File: src/rtl/line_buffer_scheduler_pkg.sv
// line_buffer_scheduler_pkg: geometry constants and FSM encodings shared by the line buffer scheduler.
package line_buffer_scheduler_pkg;
  localparam int PIX_IN_ROW    = 320;
  localparam int ROWS_IN_FRAME = 240;
  localparam int ADC_WIDHT     = 10;
  localparam int PIX_W         = $clog2(PIX_IN_ROW);
  localparam int ROW_W         = $clog2(ROWS_IN_FRAME);
  typedef enum logic {W_IDLE, W_FILL} w_state_e;
  typedef enum logic {R_IDLE, R_DRAIN} r_state_e;
endpackage

File: src/rtl/line_buffer_scheduler_line_rd_sequencer.sv
// line_rd_sequencer: drains one line per go pulse, paced by out_ready; tracks line index and frame end.
module line_rd_sequencer
  import line_buffer_scheduler_pkg::*;
(
  input  logic             CLK,
  input  logic             RESET,
  input  logic             go,
  input  logic             out_ready,
  input  logic             frame_start,
  output logic             busy,
  output logic             rd_done,
  output logic             buf_out_en,
  output logic             line_rdy,
  output logic             frame_done,
  output logic [ROW_W-1:0] line_idx
);
  r_state_e         r_q, r_d;
  logic [PIX_W-1:0] rcnt_q, rcnt_d;
  logic [ROW_W-1:0] idx_q, idx_d;
  logic             oe_q, oe_d, fd_q, fd_d, last_row;
  always_comb begin
    busy     = r_q == R_DRAIN;
    rd_done  = busy && out_ready && rcnt_q == PIX_W'(PIX_IN_ROW - 1);
    last_row = idx_q == ROW_W'(ROWS_IN_FRAME - 1);
    r_d      = go ? R_DRAIN : rd_done ? R_IDLE : r_q;
    rcnt_d   = (go || rd_done) ? '0 : rcnt_q + PIX_W'(busy && out_ready);
  end
  always_comb begin
    oe_d  = busy && out_ready;
    fd_d  = rd_done && last_row;
    idx_d = frame_start ? '0 : !rd_done ? idx_q : last_row ? '0 : idx_q + 1'b1;
  end
  always_ff @(posedge CLK or posedge RESET) begin
    if (RESET) begin
      r_q    <= R_IDLE;
      rcnt_q <= '0;
      idx_q  <= '0;
      oe_q   <= 1'b0;
      fd_q   <= 1'b0;
    end else begin
      r_q    <= r_d;
      rcnt_q <= rcnt_d;
      idx_q  <= idx_d;
      oe_q   <= oe_d;
      fd_q   <= fd_d;
    end
  end
  assign buf_out_en = oe_q;
  assign line_rdy   = busy;
  assign frame_done = fd_q;
  assign line_idx   = idx_q;
endmodule

File: src/rtl/line_buffer_scheduler.sv
// line_buffer_scheduler: ping-pong line buffer sequencing between ADC writer and line reader.
// Optional LINE_DROP_CNT_EN adds a saturating drop_cnt output.
module line_buffer_scheduler
  import line_buffer_scheduler_pkg::*;
(
  input  logic             CLK,
  input  logic             RESET,
  input  logic             line_start,
  input  logic             pix_valid,
  input  logic             frame_start,
  input  logic             out_ready,
  output logic             buf_sel,
  output logic             buf_in_en,
  output logic             buf_out_en,
  output logic             start_write,
  output logic [ROW_W-1:0] line_idx,
  output logic             line_rdy,
  output logic             frame_done,
  output logic             line_drop
`ifdef LINE_DROP_CNT_EN
  , output logic [15:0]    drop_cnt
`endif
);
  w_state_e         w_q, w_d;
  logic [PIX_W-1:0] wcnt_q, wcnt_d;
  logic             pending_q, pending_d, sel_q, sel_d, in_en_q, in_en_d, sw_q, sw_d, drop_q, drop_d;
  logic             line_complete, swap, busy, rd_done;
  always_comb begin
    line_complete = w_q == W_FILL && pix_valid && wcnt_q == PIX_W'(PIX_IN_ROW - 1);
    w_d       = w_q == W_IDLE ? ((line_start && !pending_q) ? W_FILL : W_IDLE) : (line_complete ? W_IDLE : W_FILL);
    wcnt_d    = (w_q != W_FILL || line_complete) ? '0 : wcnt_q + PIX_W'(pix_valid);
    // a line finishing exactly as the reader finishes swaps at once instead of waiting as pending
    swap      = (line_complete && (!busy || rd_done)) || (rd_done && pending_q);
    pending_d = swap ? 1'b0 : line_complete || pending_q;
  end
  always_comb begin
    sel_d   = sel_q ^ swap;
    in_en_d = w_q == W_FILL && pix_valid;
    sw_d    = swap;
    drop_d  = w_q == W_IDLE && line_start && pending_q;
  end
  always_ff @(posedge CLK or posedge RESET) begin
    if (RESET) begin
      w_q       <= W_IDLE;
      wcnt_q    <= '0;
      pending_q <= 1'b0;
      sel_q     <= 1'b0;
      in_en_q   <= 1'b0;
      sw_q      <= 1'b0;
      drop_q    <= 1'b0;
    end else begin
      w_q       <= w_d;
      wcnt_q    <= wcnt_d;
      pending_q <= pending_d;
      sel_q     <= sel_d;
      in_en_q   <= in_en_d;
      sw_q      <= sw_d;
      drop_q    <= drop_d;
    end
  end
  line_rd_sequencer u_rd (
    .CLK         (CLK),
    .RESET       (RESET),
    .go          (swap),
    .out_ready   (out_ready),
    .frame_start (frame_start),
    .busy        (busy),
    .rd_done     (rd_done),
    .buf_out_en  (buf_out_en),
    .line_rdy    (line_rdy),
    .frame_done  (frame_done),
    .line_idx    (line_idx)
  );
  assign buf_sel     = sel_q;
  assign buf_in_en   = in_en_q;
  assign start_write = sw_q;
  assign line_drop   = drop_q;
`ifdef LINE_DROP_CNT_EN
  logic [15:0] dcnt_q, dcnt_d;
  always_comb dcnt_d = frame_start ? '0 : (drop_d && dcnt_q != 16'hFFFF) ? dcnt_q + 1'b1 : dcnt_q;
  always_ff @(posedge CLK or posedge RESET) begin
    if (RESET) dcnt_q <= '0;
    else dcnt_q <= dcnt_d;
  end
  assign drop_cnt = dcnt_q;
`endif
endmodule

File: config.mk
export PLATFORM = asap7
export DESIGN_NAME = line_buffer_scheduler
export DESIGN_NICKNAME = d
export VERILOG_FILES = /design/src/rtl/line_buffer_scheduler_pkg.sv /design/src/rtl/line_buffer_scheduler_line_rd_sequencer.sv /design/src/rtl/line_buffer_scheduler.sv
export SDC_FILE = /design/constraint.sdc
export NUM_CORES = 1
export LEC_CHECK = 0
export CELL_PAD_IN_SITES_DETAIL_PLACEMENT = 1
export CELL_PAD_IN_SITES_GLOBAL_PLACEMENT = 1
export CORE_ASPECT_RATIO = 0.6
export CORE_MARGIN = 1.2
export CORE_UTILIZATION = 50
export CORNER = WC
export DETAILED_ROUTE_END_ITERATION = 10
export DONT_BUFFER_PORTS = 1
export PLACE_DENSITY = 0.76
export SLEW_MARGIN = 25
export SYNTH_ARGS = -nofsm -noshare
export SYNTH_HDL_FRONTEND = slang
export SYNTH_SLANG_ARGS = --single-unit
File: constraint.sdc
# times in ps, capacitances in fF
create_clock -name CLK -period 570 [get_ports CLK]
set_clock_uncertainty 20 [all_clocks]
set_input_delay 0 -clock CLK [delete_from_list [all_inputs] [get_ports CLK]]
set_output_delay 0 -clock CLK [all_outputs]
set_load 10 [all_outputs]
==> results of run 1 <==
[metrics by stage]
stage,power [mW],hold WS [ps],instances
floorplan,0.0890,-31.1,201
CTS,0.128,0.785,267
global route,0.133,2.75,269
global placement,0.0918,-30.5,235
finish,0.128,3.11,269
detailed placement,0.0926,-29.8,235
[final cells by class]
type	instances	area, sq um	area share (%)
flip-flops and latches	35	13.3	44.0
multi-input cells	101	10.4	34.5
repair buffers	27	1.98	6.58
tie cells	35	1.53	5.08
inverters	25	1.12	3.73
well taps	38	1.11	3.68
clock buffers	8	0.714	2.37
[cell usage in the layout, fill, tap and decap left out, types with 2 or more instances in the layout]
master       count
OAI21x1          9
DFFASRHQNx1     35
OR3x1           10
NOR2x1           5
AOI21x1          3
AND2x2           9
TIEHIx1         35
OR5x1            4
AND3x1          16
XNOR2x2          5
OR4x1            6
INVx1           23
OR2x2            6
OR2x4            2
OA21x2           3
INVx2            2
BUFx2           33
NAND2x1          7
XOR2x2           4
AO21x1           6
[final timing paths]
kind                                     start                to  slack [ps]
worst max-delay path            u_rd.rcnt_q[0]  u_rd.line_idx[5]          92
worst min-delay path                     RESET  u_rd.line_idx[7]           3
worst max register to register  u_rd.rcnt_q[0]  u_rd.line_idx[5]          92
worst min register to register         buf_sel           buf_sel          67
max in group asynchronous                RESET  u_rd.line_idx[0]         470
min in group CLK                   frame_start  u_rd.line_idx[7]           9
[sequential cells by signal (all words and copies together), names as in the netlist]
register / count
u_rd.frame_done: 1
u_rd.line_idx: 8
w_q: 1
buf_sel: 1
line_drop: 1
buf_in_en: 1
u_rd.busy: 1
wcnt_q: 9
start_write: 1
u_rd.rcnt_q: 9
u_rd.buf_out_en: 1
pending_q: 1
[metal layers]
layer | routed length, microns | vias up
M1 | - | 640
M2 | 201 | 1013
M3 | 241 | 103
M4 | 49 | 16
M5 | 13 | 0
M6 | 0 | 0
M7 | 0 | -
[Yosys cell counts, drive strengths merged]
library cell and count:
AND2 9, AND3 16, AND4 1, AO21 6
AO32 1, AOI21 3, AOI22 1, BUF 5
DFFASRHQN 35, INV 25, NAND2 7, NOR2 5
OA21 3, OA211 1, OAI21 9, OR2 8
OR3 10, OR4 7, OR5 4, TIEHI 1
XNOR2 6, XOR2 4
[report_power, final]
group	internal [mW]	switching (mW)	total, mW
logic	0.0173	0.0139	0.0314
registers	0.0529	0.0100	0.0629
clock network	0.0154	0.0181	0.0335
[tightest hold or removal path, cell delays in order]
cell and delay [ps]:
BUFx2 23, BUFx2 27, BUFx2 28, INVx2 9, BUFx3 72
[logic make-up after synthesis]
| group | after synthesis | share of synthesized area [%] |
|---|---|---|
| compound gates | 24 | 10.3 |
| xor+xnor | 10 | 6.42 |
| flops | 35 | 52.6 |
| buf+inv | 30 | 6.01 |
| simple gates | 67 | 24.5 |
| other cells | 1 | 0.173 |
[timing repair]
item,CTS,global route
resized for setup,0,0
hold endpoints to repair,59,36
hold buffers,24,2
==> results.cfg, run 1 <==
[run_status]
outcome = finished, final reports clean

[floorplanning]
initial_core_util_pct = 53.9
io_pins = 21
rows = 19
die_y_microns = 7.90
die_x_microns = 11.6
fp.coreArea_sq_um = 46.8
die-area_sq_um = 91.4

[detailed_routing]
routedWlPerCell_microns = 1.88
vias_per_cell = 6.59
ant_nets = 0
drc = 0
dr_total_vias = 1772
wirelength_microns = 506
drt_iter0_drc = 63
dr.pass1.iters = 2

[setup_path]
end_kind = register
crit_chain = OR5x1 > OR2x2 > OR4x1 > AOI21x1 > BUFx2
rr_worst_depth = 5
path_depth = 5
worstPathMaxFanout = 10
cp_slowest_cell = OR5x1
startpoint_type = register
crit_path_max_incr_delay_ps = 121
cp_data_required_time_ps = 602
worstPathArrival_ps = 510
crit_type = reg -> reg
cpLargestDelayFamily = simple AND/OR/NAND/NOR gates
cp_num_buf_inv = 1

[clock_network]
cts.htree.levels = 2
cts_setup_buffers = 0
clkSlewWorstSetupHoldPaths_ps = 50
numClockSinks = 35
cts_max_path_buffers = 2
clkLatencyLatePin_ps = 78
cts_root_buf = BUFx2
cts_made_buffers = 5
cts_tree = done

[logic_synthesis]
synth_top_area_share_pct = 52.6
synthDistinctLibCells = 27
yosys-top-cells-area = DFFASRHQNx1 (53%), AND3x1 (5.5%), INVx1 (4.2%)
yosys.area.top_type = DFFASRHQNx1
avgSynthCellArea_sq_um = 0.151
yosysSeqAreaShare_pct = 52.6
synth_seq_cells = 35
netlist_area_sq_um = 25.2
yosys_warnings = 1
synthCells = 167

[hold_path]
hold_path_class = in -> async

[grt]
track_usage_pct = 7.14
grt-busiest-layer = M2
use_m3_pct = 13.6
m2_usage_pct = 16.6
use_m4_pct = 2.42
overflow = 0
grt_max_degree = 36
grt_pass1_vias = 1673
grt_pass1_wl_microns = 811

[cells_and_area]
syn2layout_area_growth_pct = 19.4
drive_gt1_share_pct = 29.4
nFillCells = 353
final_util_pct = 64.3
nNetsFinal = 236
final_area_sq_um = 30.1
antennaDiodeCount = 0

[placement]
place_congestion = 0.575
pre_cts_slack_ps = 112
dp_hpwl_microns = 367
port_buffers = 0
place_area_sq_um = 27.5

[sta]
slew_headroom_pct = 42.6
tightest_slew_ps = 184
period_share_pct = 83.9
rsz0062_at_grt = no
min_period_ps = 478
slew_violations = 0
setup_viol = 0
setup_tns_ps = 0
final-hold-violation-count = 0
setup_ws_ps = 91.9
max_freq_ghz = 2.09

[power_and_ir_drop]
leakage_nw = 288
p_per_area_nw_per_um2 = 4240
ir_drop_uv = 1550

[run]
maxCapViolCount = 0
Power figures use the tool's default switching activity.
==> inputs of run 2 (changes only) <==
==> constraint.sdc (replaced) <==
# times in ps, capacitances in fF
create_clock -name CLK -period 459 [get_ports CLK]
set_clock_uncertainty 20 [all_clocks]
set_input_delay 0 -clock CLK [delete_from_list [all_inputs] [get_ports CLK]]
set_output_delay 0 -clock CLK [all_outputs]
set_load 10 [all_outputs]
==> results.cfg, run 2 (same netlist as run 1, synthesis figures left out) <==
[detailed_routing]
dr.pass1.iters = 4
ant_nets = 0
drt_iter0_drc = 57
m4RoutedLength_microns = 50
highest_layer = M5
dr_total_vias = 1820
vias_per_cell = 6.43
routedWlPerCell_microns = 1.92
wirelength_microns = 544
drc = 0
wl_m2_microns = 222
wl_m3_microns = 259

[grt]
grt_pass1_wl_microns = 888
grt_pass1_vias = 1723
track_usage_pct = 7.80
overflow = 0
grt_max_degree = 36

[sta]
setup_tns_ps = 0
final-hold-violation-count = 0
rsz0062_at_grt = no
tightest_slew_ps = 184
slew_violations = 0
setup_ws_ps = 9.35
period_share_pct = 98.0
slew_headroom_pct = 42.4
setup_viol = 0
max_freq_ghz = 2.22
min_period_ps = 450

[placement]
place_area_sq_um = 28.9
port_buffers = 0
place_inst = 254
dp_hpwl_microns = 398
pre_cts_slack_ps = 20.9
place_congestion = 0.573

[floorplanning]
die_y_microns = 7.90
fp.coreArea_sq_um = 46.8
rows = 19
die_x_microns = 11.6
die-area_sq_um = 91.4
io_pins = 21
initial_core_util_pct = 53.9

[cells_and_area]
layoutNonFillerInstCount = 283
syn2layout_area_growth_pct = 23.9
final_common_cell = BUFx2
final_cell_mix = BUFx2 (45), DFFASRHQNx1 (35), TIEHIx1 (35)
final_area_sq_um = 31.2
nNetsFinal = 250
antennaDiodeCount = 0
drive_gt1_share_pct = 33.5
final_util_pct = 66.7

[hold_path]
hold_path_class = in -> reg
hold_start = line_start

[clock_network]
clkLatencyLatePin_ps = 80
cts.htree.levels = 2
cts_made_buffers = 5
cts_max_path_buffers = 2
ctsResizeCount = 0
cts_root_buf = BUFx2
numClockSinks = 35
clkSlewWorstSetupHoldPaths_ps = 53
cts_tree = done
cts_setup_buffers = 0

[power_and_ir_drop]
p_per_area_nw_per_um2 = 5480
ir_drop_uv = 2330
leakage_nw = 310

[setup_path]
rr_startpoint = wcnt_q[2]
worstPathMaxFanout = 5
crit_type = reg -> reg
cp_data_required_time_ps = 490
worstPathArrival_ps = 481
end_kind = register
crit_start = wcnt_q[2]
startpoint_type = register

[run_status]
outcome = finished, final reports clean

[run]
maxCapViolCount = 0
[run 2: worst max-delay path, stage by stage, from the launching register on]
cell,delay [ps]
DFFASRHQNx1,105
OR2x2,45
OR5x1,98
BUFx2,50
OR3x1,50
OAI21x1,13
AO32x1,39
[run 2: final cells by class]
| class | count | area, sq um |
|---|---|---|
| fillers | 373 | 15.6 |
| flip-flops and latches | 35 | 13.3 |
| multi-input cells | 101 | 10.4 |
| repair buffers | 41 | 3.00 |
| tie cells | 35 | 1.53 |
| inverters | 25 | 1.12 |
| well taps | 38 | 1.11 |
| clock buffers | 7 | 0.744 |
| clock inverters | 1 | 0.0729 |
[run 2: final timing paths]
| check | to | slack, ps | cells after the start |
|---|---|---|---|
| setup / recovery | wcnt_q[8] | 9 | 6 |
| hold / removal | line_drop | 1 | 5 |
| setup reg to reg | wcnt_q[8] | 9 | 6 |
| hold reg to reg | buf_sel | 73 | 1 |
| max in group asynchronous | wcnt_q[7] | 362 | 5 |
| min in group asynchronous | start_write | 2 | 5 |
[run 2: per-stage QoR]
stage | hold WS [ps] | total power [mW]
floorplan | -31.1 | 0.110
global placement | -30.4 | 0.121
detailed placement | -29.6 | 0.123
CTS | 0.793 | 0.171
global route | 0.513 | 0.178
finish | 1.18 | 0.171
[run 2: what timing repair did]
item / CTS / global route
hold buffers: 21 / 0
setup endpoints to repair: 0 / 0
hold endpoints to repair: 58 / 0
[run 2: metal layers]
metal  vias up  global-route usage [%]
M1         668                       -
M2        1019                    18.5
M3         117                    15.3
M4          16                    2.38
M5           0                    1.98
M6           0                       0
M7           -                       0
[run 2: power by group]
group	internal (mW)	leakage [nW]	switching, mW	total [mW]
Clock	0.0223	13.3	0.0243	0.0466
Sequential	0.0656	72.6	0.00680	0.0725
Combinational	0.0273	224	0.0246	0.0522
Total	0.115	310	0.0557	0.171
==> inputs of run 3 (changes only) <==
--- a/config.mk
+++ b/config.mk
@@ -5,6 +5,7 @@
 export SDC_FILE = /design/constraint.sdc
 export NUM_CORES = 1
 export LEC_CHECK = 0
+export ABC_AREA = 1
 export CELL_PAD_IN_SITES_DETAIL_PLACEMENT = 1
 export CELL_PAD_IN_SITES_GLOBAL_PLACEMENT = 1
 export CORE_ASPECT_RATIO = 0.6
@@ -13,7 +14,7 @@
 export CORNER = WC
 export DETAILED_ROUTE_END_ITERATION = 10
 export DONT_BUFFER_PORTS = 1
-export PLACE_DENSITY = 0.76
+export PLACE_DENSITY = 0.77
 export SLEW_MARGIN = 25
 export SYNTH_ARGS = -nofsm -noshare
 export SYNTH_HDL_FRONTEND = slang
==> results.cfg, run 3 <==
[placement]
place_congestion = 0.530
dp_hpwl_microns = 464
port_buffers = 0
place_inst = 309

[detailed_routing]
dr.pass1.iters = 4
routedWlPerCell_microns = 2.03
vias_per_cell = 6.34
drc = 0
ant_nets = 0
wirelength_microns = 702
dr_total_vias = 2192
drt_iter0_drc = 19

[cells_and_area]
final_util_pct = 65.9
drive_gt1_share_pct = 27.6
layoutNonFillerInstCount = 346
syn2layout_area_growth_pct = 23.3
final_common_cell = BUFx2
nFillCells = 440
nNetsFinal = 309
final_cell_mix = BUFx2 (45), INVx1 (39), DFFASRHQNx1 (35), TIEHIx1 (35), NOR2x1 (30)
antennaDiodeCount = 0

[run]
maxCapViolCount = 0

[power_and_ir_drop]
p_total_mw = 0.197
intPower_mw = 0.119
p_per_area_nw_per_um2 = 5320
p_clk_share_pct = 27.6
share_comb_of_total_power_pct = 34.5
seqPwrFrac_pct = 37.9
p_sw_share_pct = 39.4
ir_drop_uv = 2490
leakage_nw = 360
p_switching_mw = 0.0778

[sta]
slew_violations = 0
max_freq_ghz = 2.32
rsz0062_at_grt = no
slew_headroom_pct = 50.2
tightest_slew_ps = 159
final-hold-violation-count = 0
whs_ps = 5.91
setup_viol = 0
min_period_ps = 431
setup_tns_ps = 0
period_share_pct = 93.8

[grt]
overflow = 0
grt_max_degree = 36
grt_pass1_wl_microns = 1050
track_usage_pct = 8.11
grt_pass1_vias = 2071

[clock_network]
clkLatencyLatePin_ps = 80
cts_root_buf = BUFx2
ctsResizeCount = 0
cts.htree.levels = 2
clkSlewWorstSetupHoldPaths_ps = 57
numClockSinks = 35
cts_tree = done
cts_made_buffers = 5
cts_max_path_buffers = 2

[floorplanning]
fp.coreArea_sq_um = 56.3
die-area_sq_um = 104
initial_core_util_pct = 53.4
rows = 21
die_y_microns = 8.41
io_pins = 21
die_x_microns = 12.4

[logic_synthesis]
synth_seq_cells = 35
synthCells = 220
yosysSeqAreaShare_pct = 44.1
ys_async_sr_fraction_pct = 100
yosys-top-cells-area = DFFASRHQNx1 (44%), NOR2x1 (8.7%), OAI21x1 (6.6%)
yosys_warnings = 1
synth_top_area_share_pct = 44.1
avgSynthCellArea_sq_um = 0.137
yosys.area.top_type = DFFASRHQNx1
synthDistinctLibCells = 23
synth_flop_cell = DFFASRHQNx1
synth.most_common_cell = INVx1
yosys-top-cells-count = INVx1 (40), DFFASRHQNx1 (35), NOR2x1 (30)
netlist_area_sq_um = 30.1

[setup_path]
rr_startpoint = u_rd.rcnt_q[6]
end_kind = register
crit_chain = INVx2 > NOR2x1 > NAND2x1 > NOR2x2 > AOI21x1 > AND3x2
crit_path_max_incr_delay_ps = 124
cp_slowest_cell = DFFASRHQNx1
worstPathMaxFanout = 8
ff2ff_setup_slack_ps = 28
crit_type = reg -> reg
worstReg2RegEnd = u_rd.rcnt_q[1]
startpoint_type = register
cp_num_buf_inv = 1
worstPathArrival_ps = 461
cp_data_required_time_ps = 490
cpLargestDelayFamily = simple AND/OR/NAND/NOR gates
rr_worst_depth = 6

[hold_path]
hold_start = pix_valid
hold_path_class = in -> reg
whs_path_depth = 6
worstHoldEndpoint = wcnt_q[0]

[run_status]
outcome = finished, final reports clean
[run 3: layout make-up]
type | instances | area, sq um | share of cell area, %
flip-flops and latches | 35 | 13.3 | 35.7
inverters | 50 | 2.35 | 6.32
well taps | 42 | 1.22 | 3.30
clock buffers | 8 | 0.977 | 2.63
multi-input cells | 134 | 14.5 | 38.9
tie cells | 35 | 1.53 | 4.12
repair buffers | 42 | 3.32 | 8.95
[run 3: cell families after synthesis]
family	share of synthesized area [%]
and+or+nand+nor	32.2
buffers and inverters	7.75
AOI/OAI and AO/OA	13.8
DFF	44.1
xor gates and xnor gates	2.13
other	0.145
[run 3: power by group through the flow]
stage	clock network [mW]	logic, mW	registers (mW)
2_1_floorplan	0	0.0512	0.0774
3_3_place_gp	0	0.0612	0.0757
3_5_place_dp	0	0.0622	0.0764
4_1_cts	0.0543	0.0660	0.0749
5_1_grt	0.0567	0.0717	0.0758
6_report	0.0545	0.0681	0.0748
[run 3: worst max-delay path by stage]
stage,endpoint,depth (start not counted),from
floorplan,u_rd.rcnt_q[2],4,u_rd.busy
global placement,u_rd.rcnt_q[2],6,u_rd.rcnt_q[6]
detailed placement,u_rd.rcnt_q[0],6,u_rd.rcnt_q[6]
CTS,u_rd.rcnt_q[1],6,u_rd.rcnt_q[6]
global route,buf_sel,7,u_rd.rcnt_q[6]
finish,u_rd.rcnt_q[1],6,u_rd.rcnt_q[6]
[run 3: repair_timing]
action	in CTS	in global routing
setup buffers	0	0
endpoints found under the hold margin	60	19
endpoints found under the setup margin	0	0
hold buffers	24	3
[run 3: tightest hold or removal path, delay by kind of cell]
family          cells  cell delay (ps)
simple gates        1               15
compound gates      1               30
buf+inv             4               94
[run 3: stage by stage]
| step | worst slack [ps] | area [sq um] |
|---|---|---|
| 2_1_floorplan | 43.1 | 31.6 |
| 3_3_place_gp | 51.0 | 33.8 |
| 3_5_place_dp | 41.9 | 33.8 |
| 4_1_cts | 29.1 | 36.5 |
| 5_1_grt | 8.28 | 37.1 |
| 6_report | 28.4 | 37.1 |
[run 3: routing by layer]
| metal | track usage, % | vias to the layer above | wire [microns] |
|---|---|---|---|
| M1 | - | 810 | - |
| M2 | 19.0 | 1227 | 276 |
| M3 | 16.4 | 139 | 343 |
| M4 | 2.31 | 16 | 70 |
| M5 | 1.78 | 0 | 11 |
| M6 | 0 | 0 | 0 |
| M7 | 0 | - | 0 |
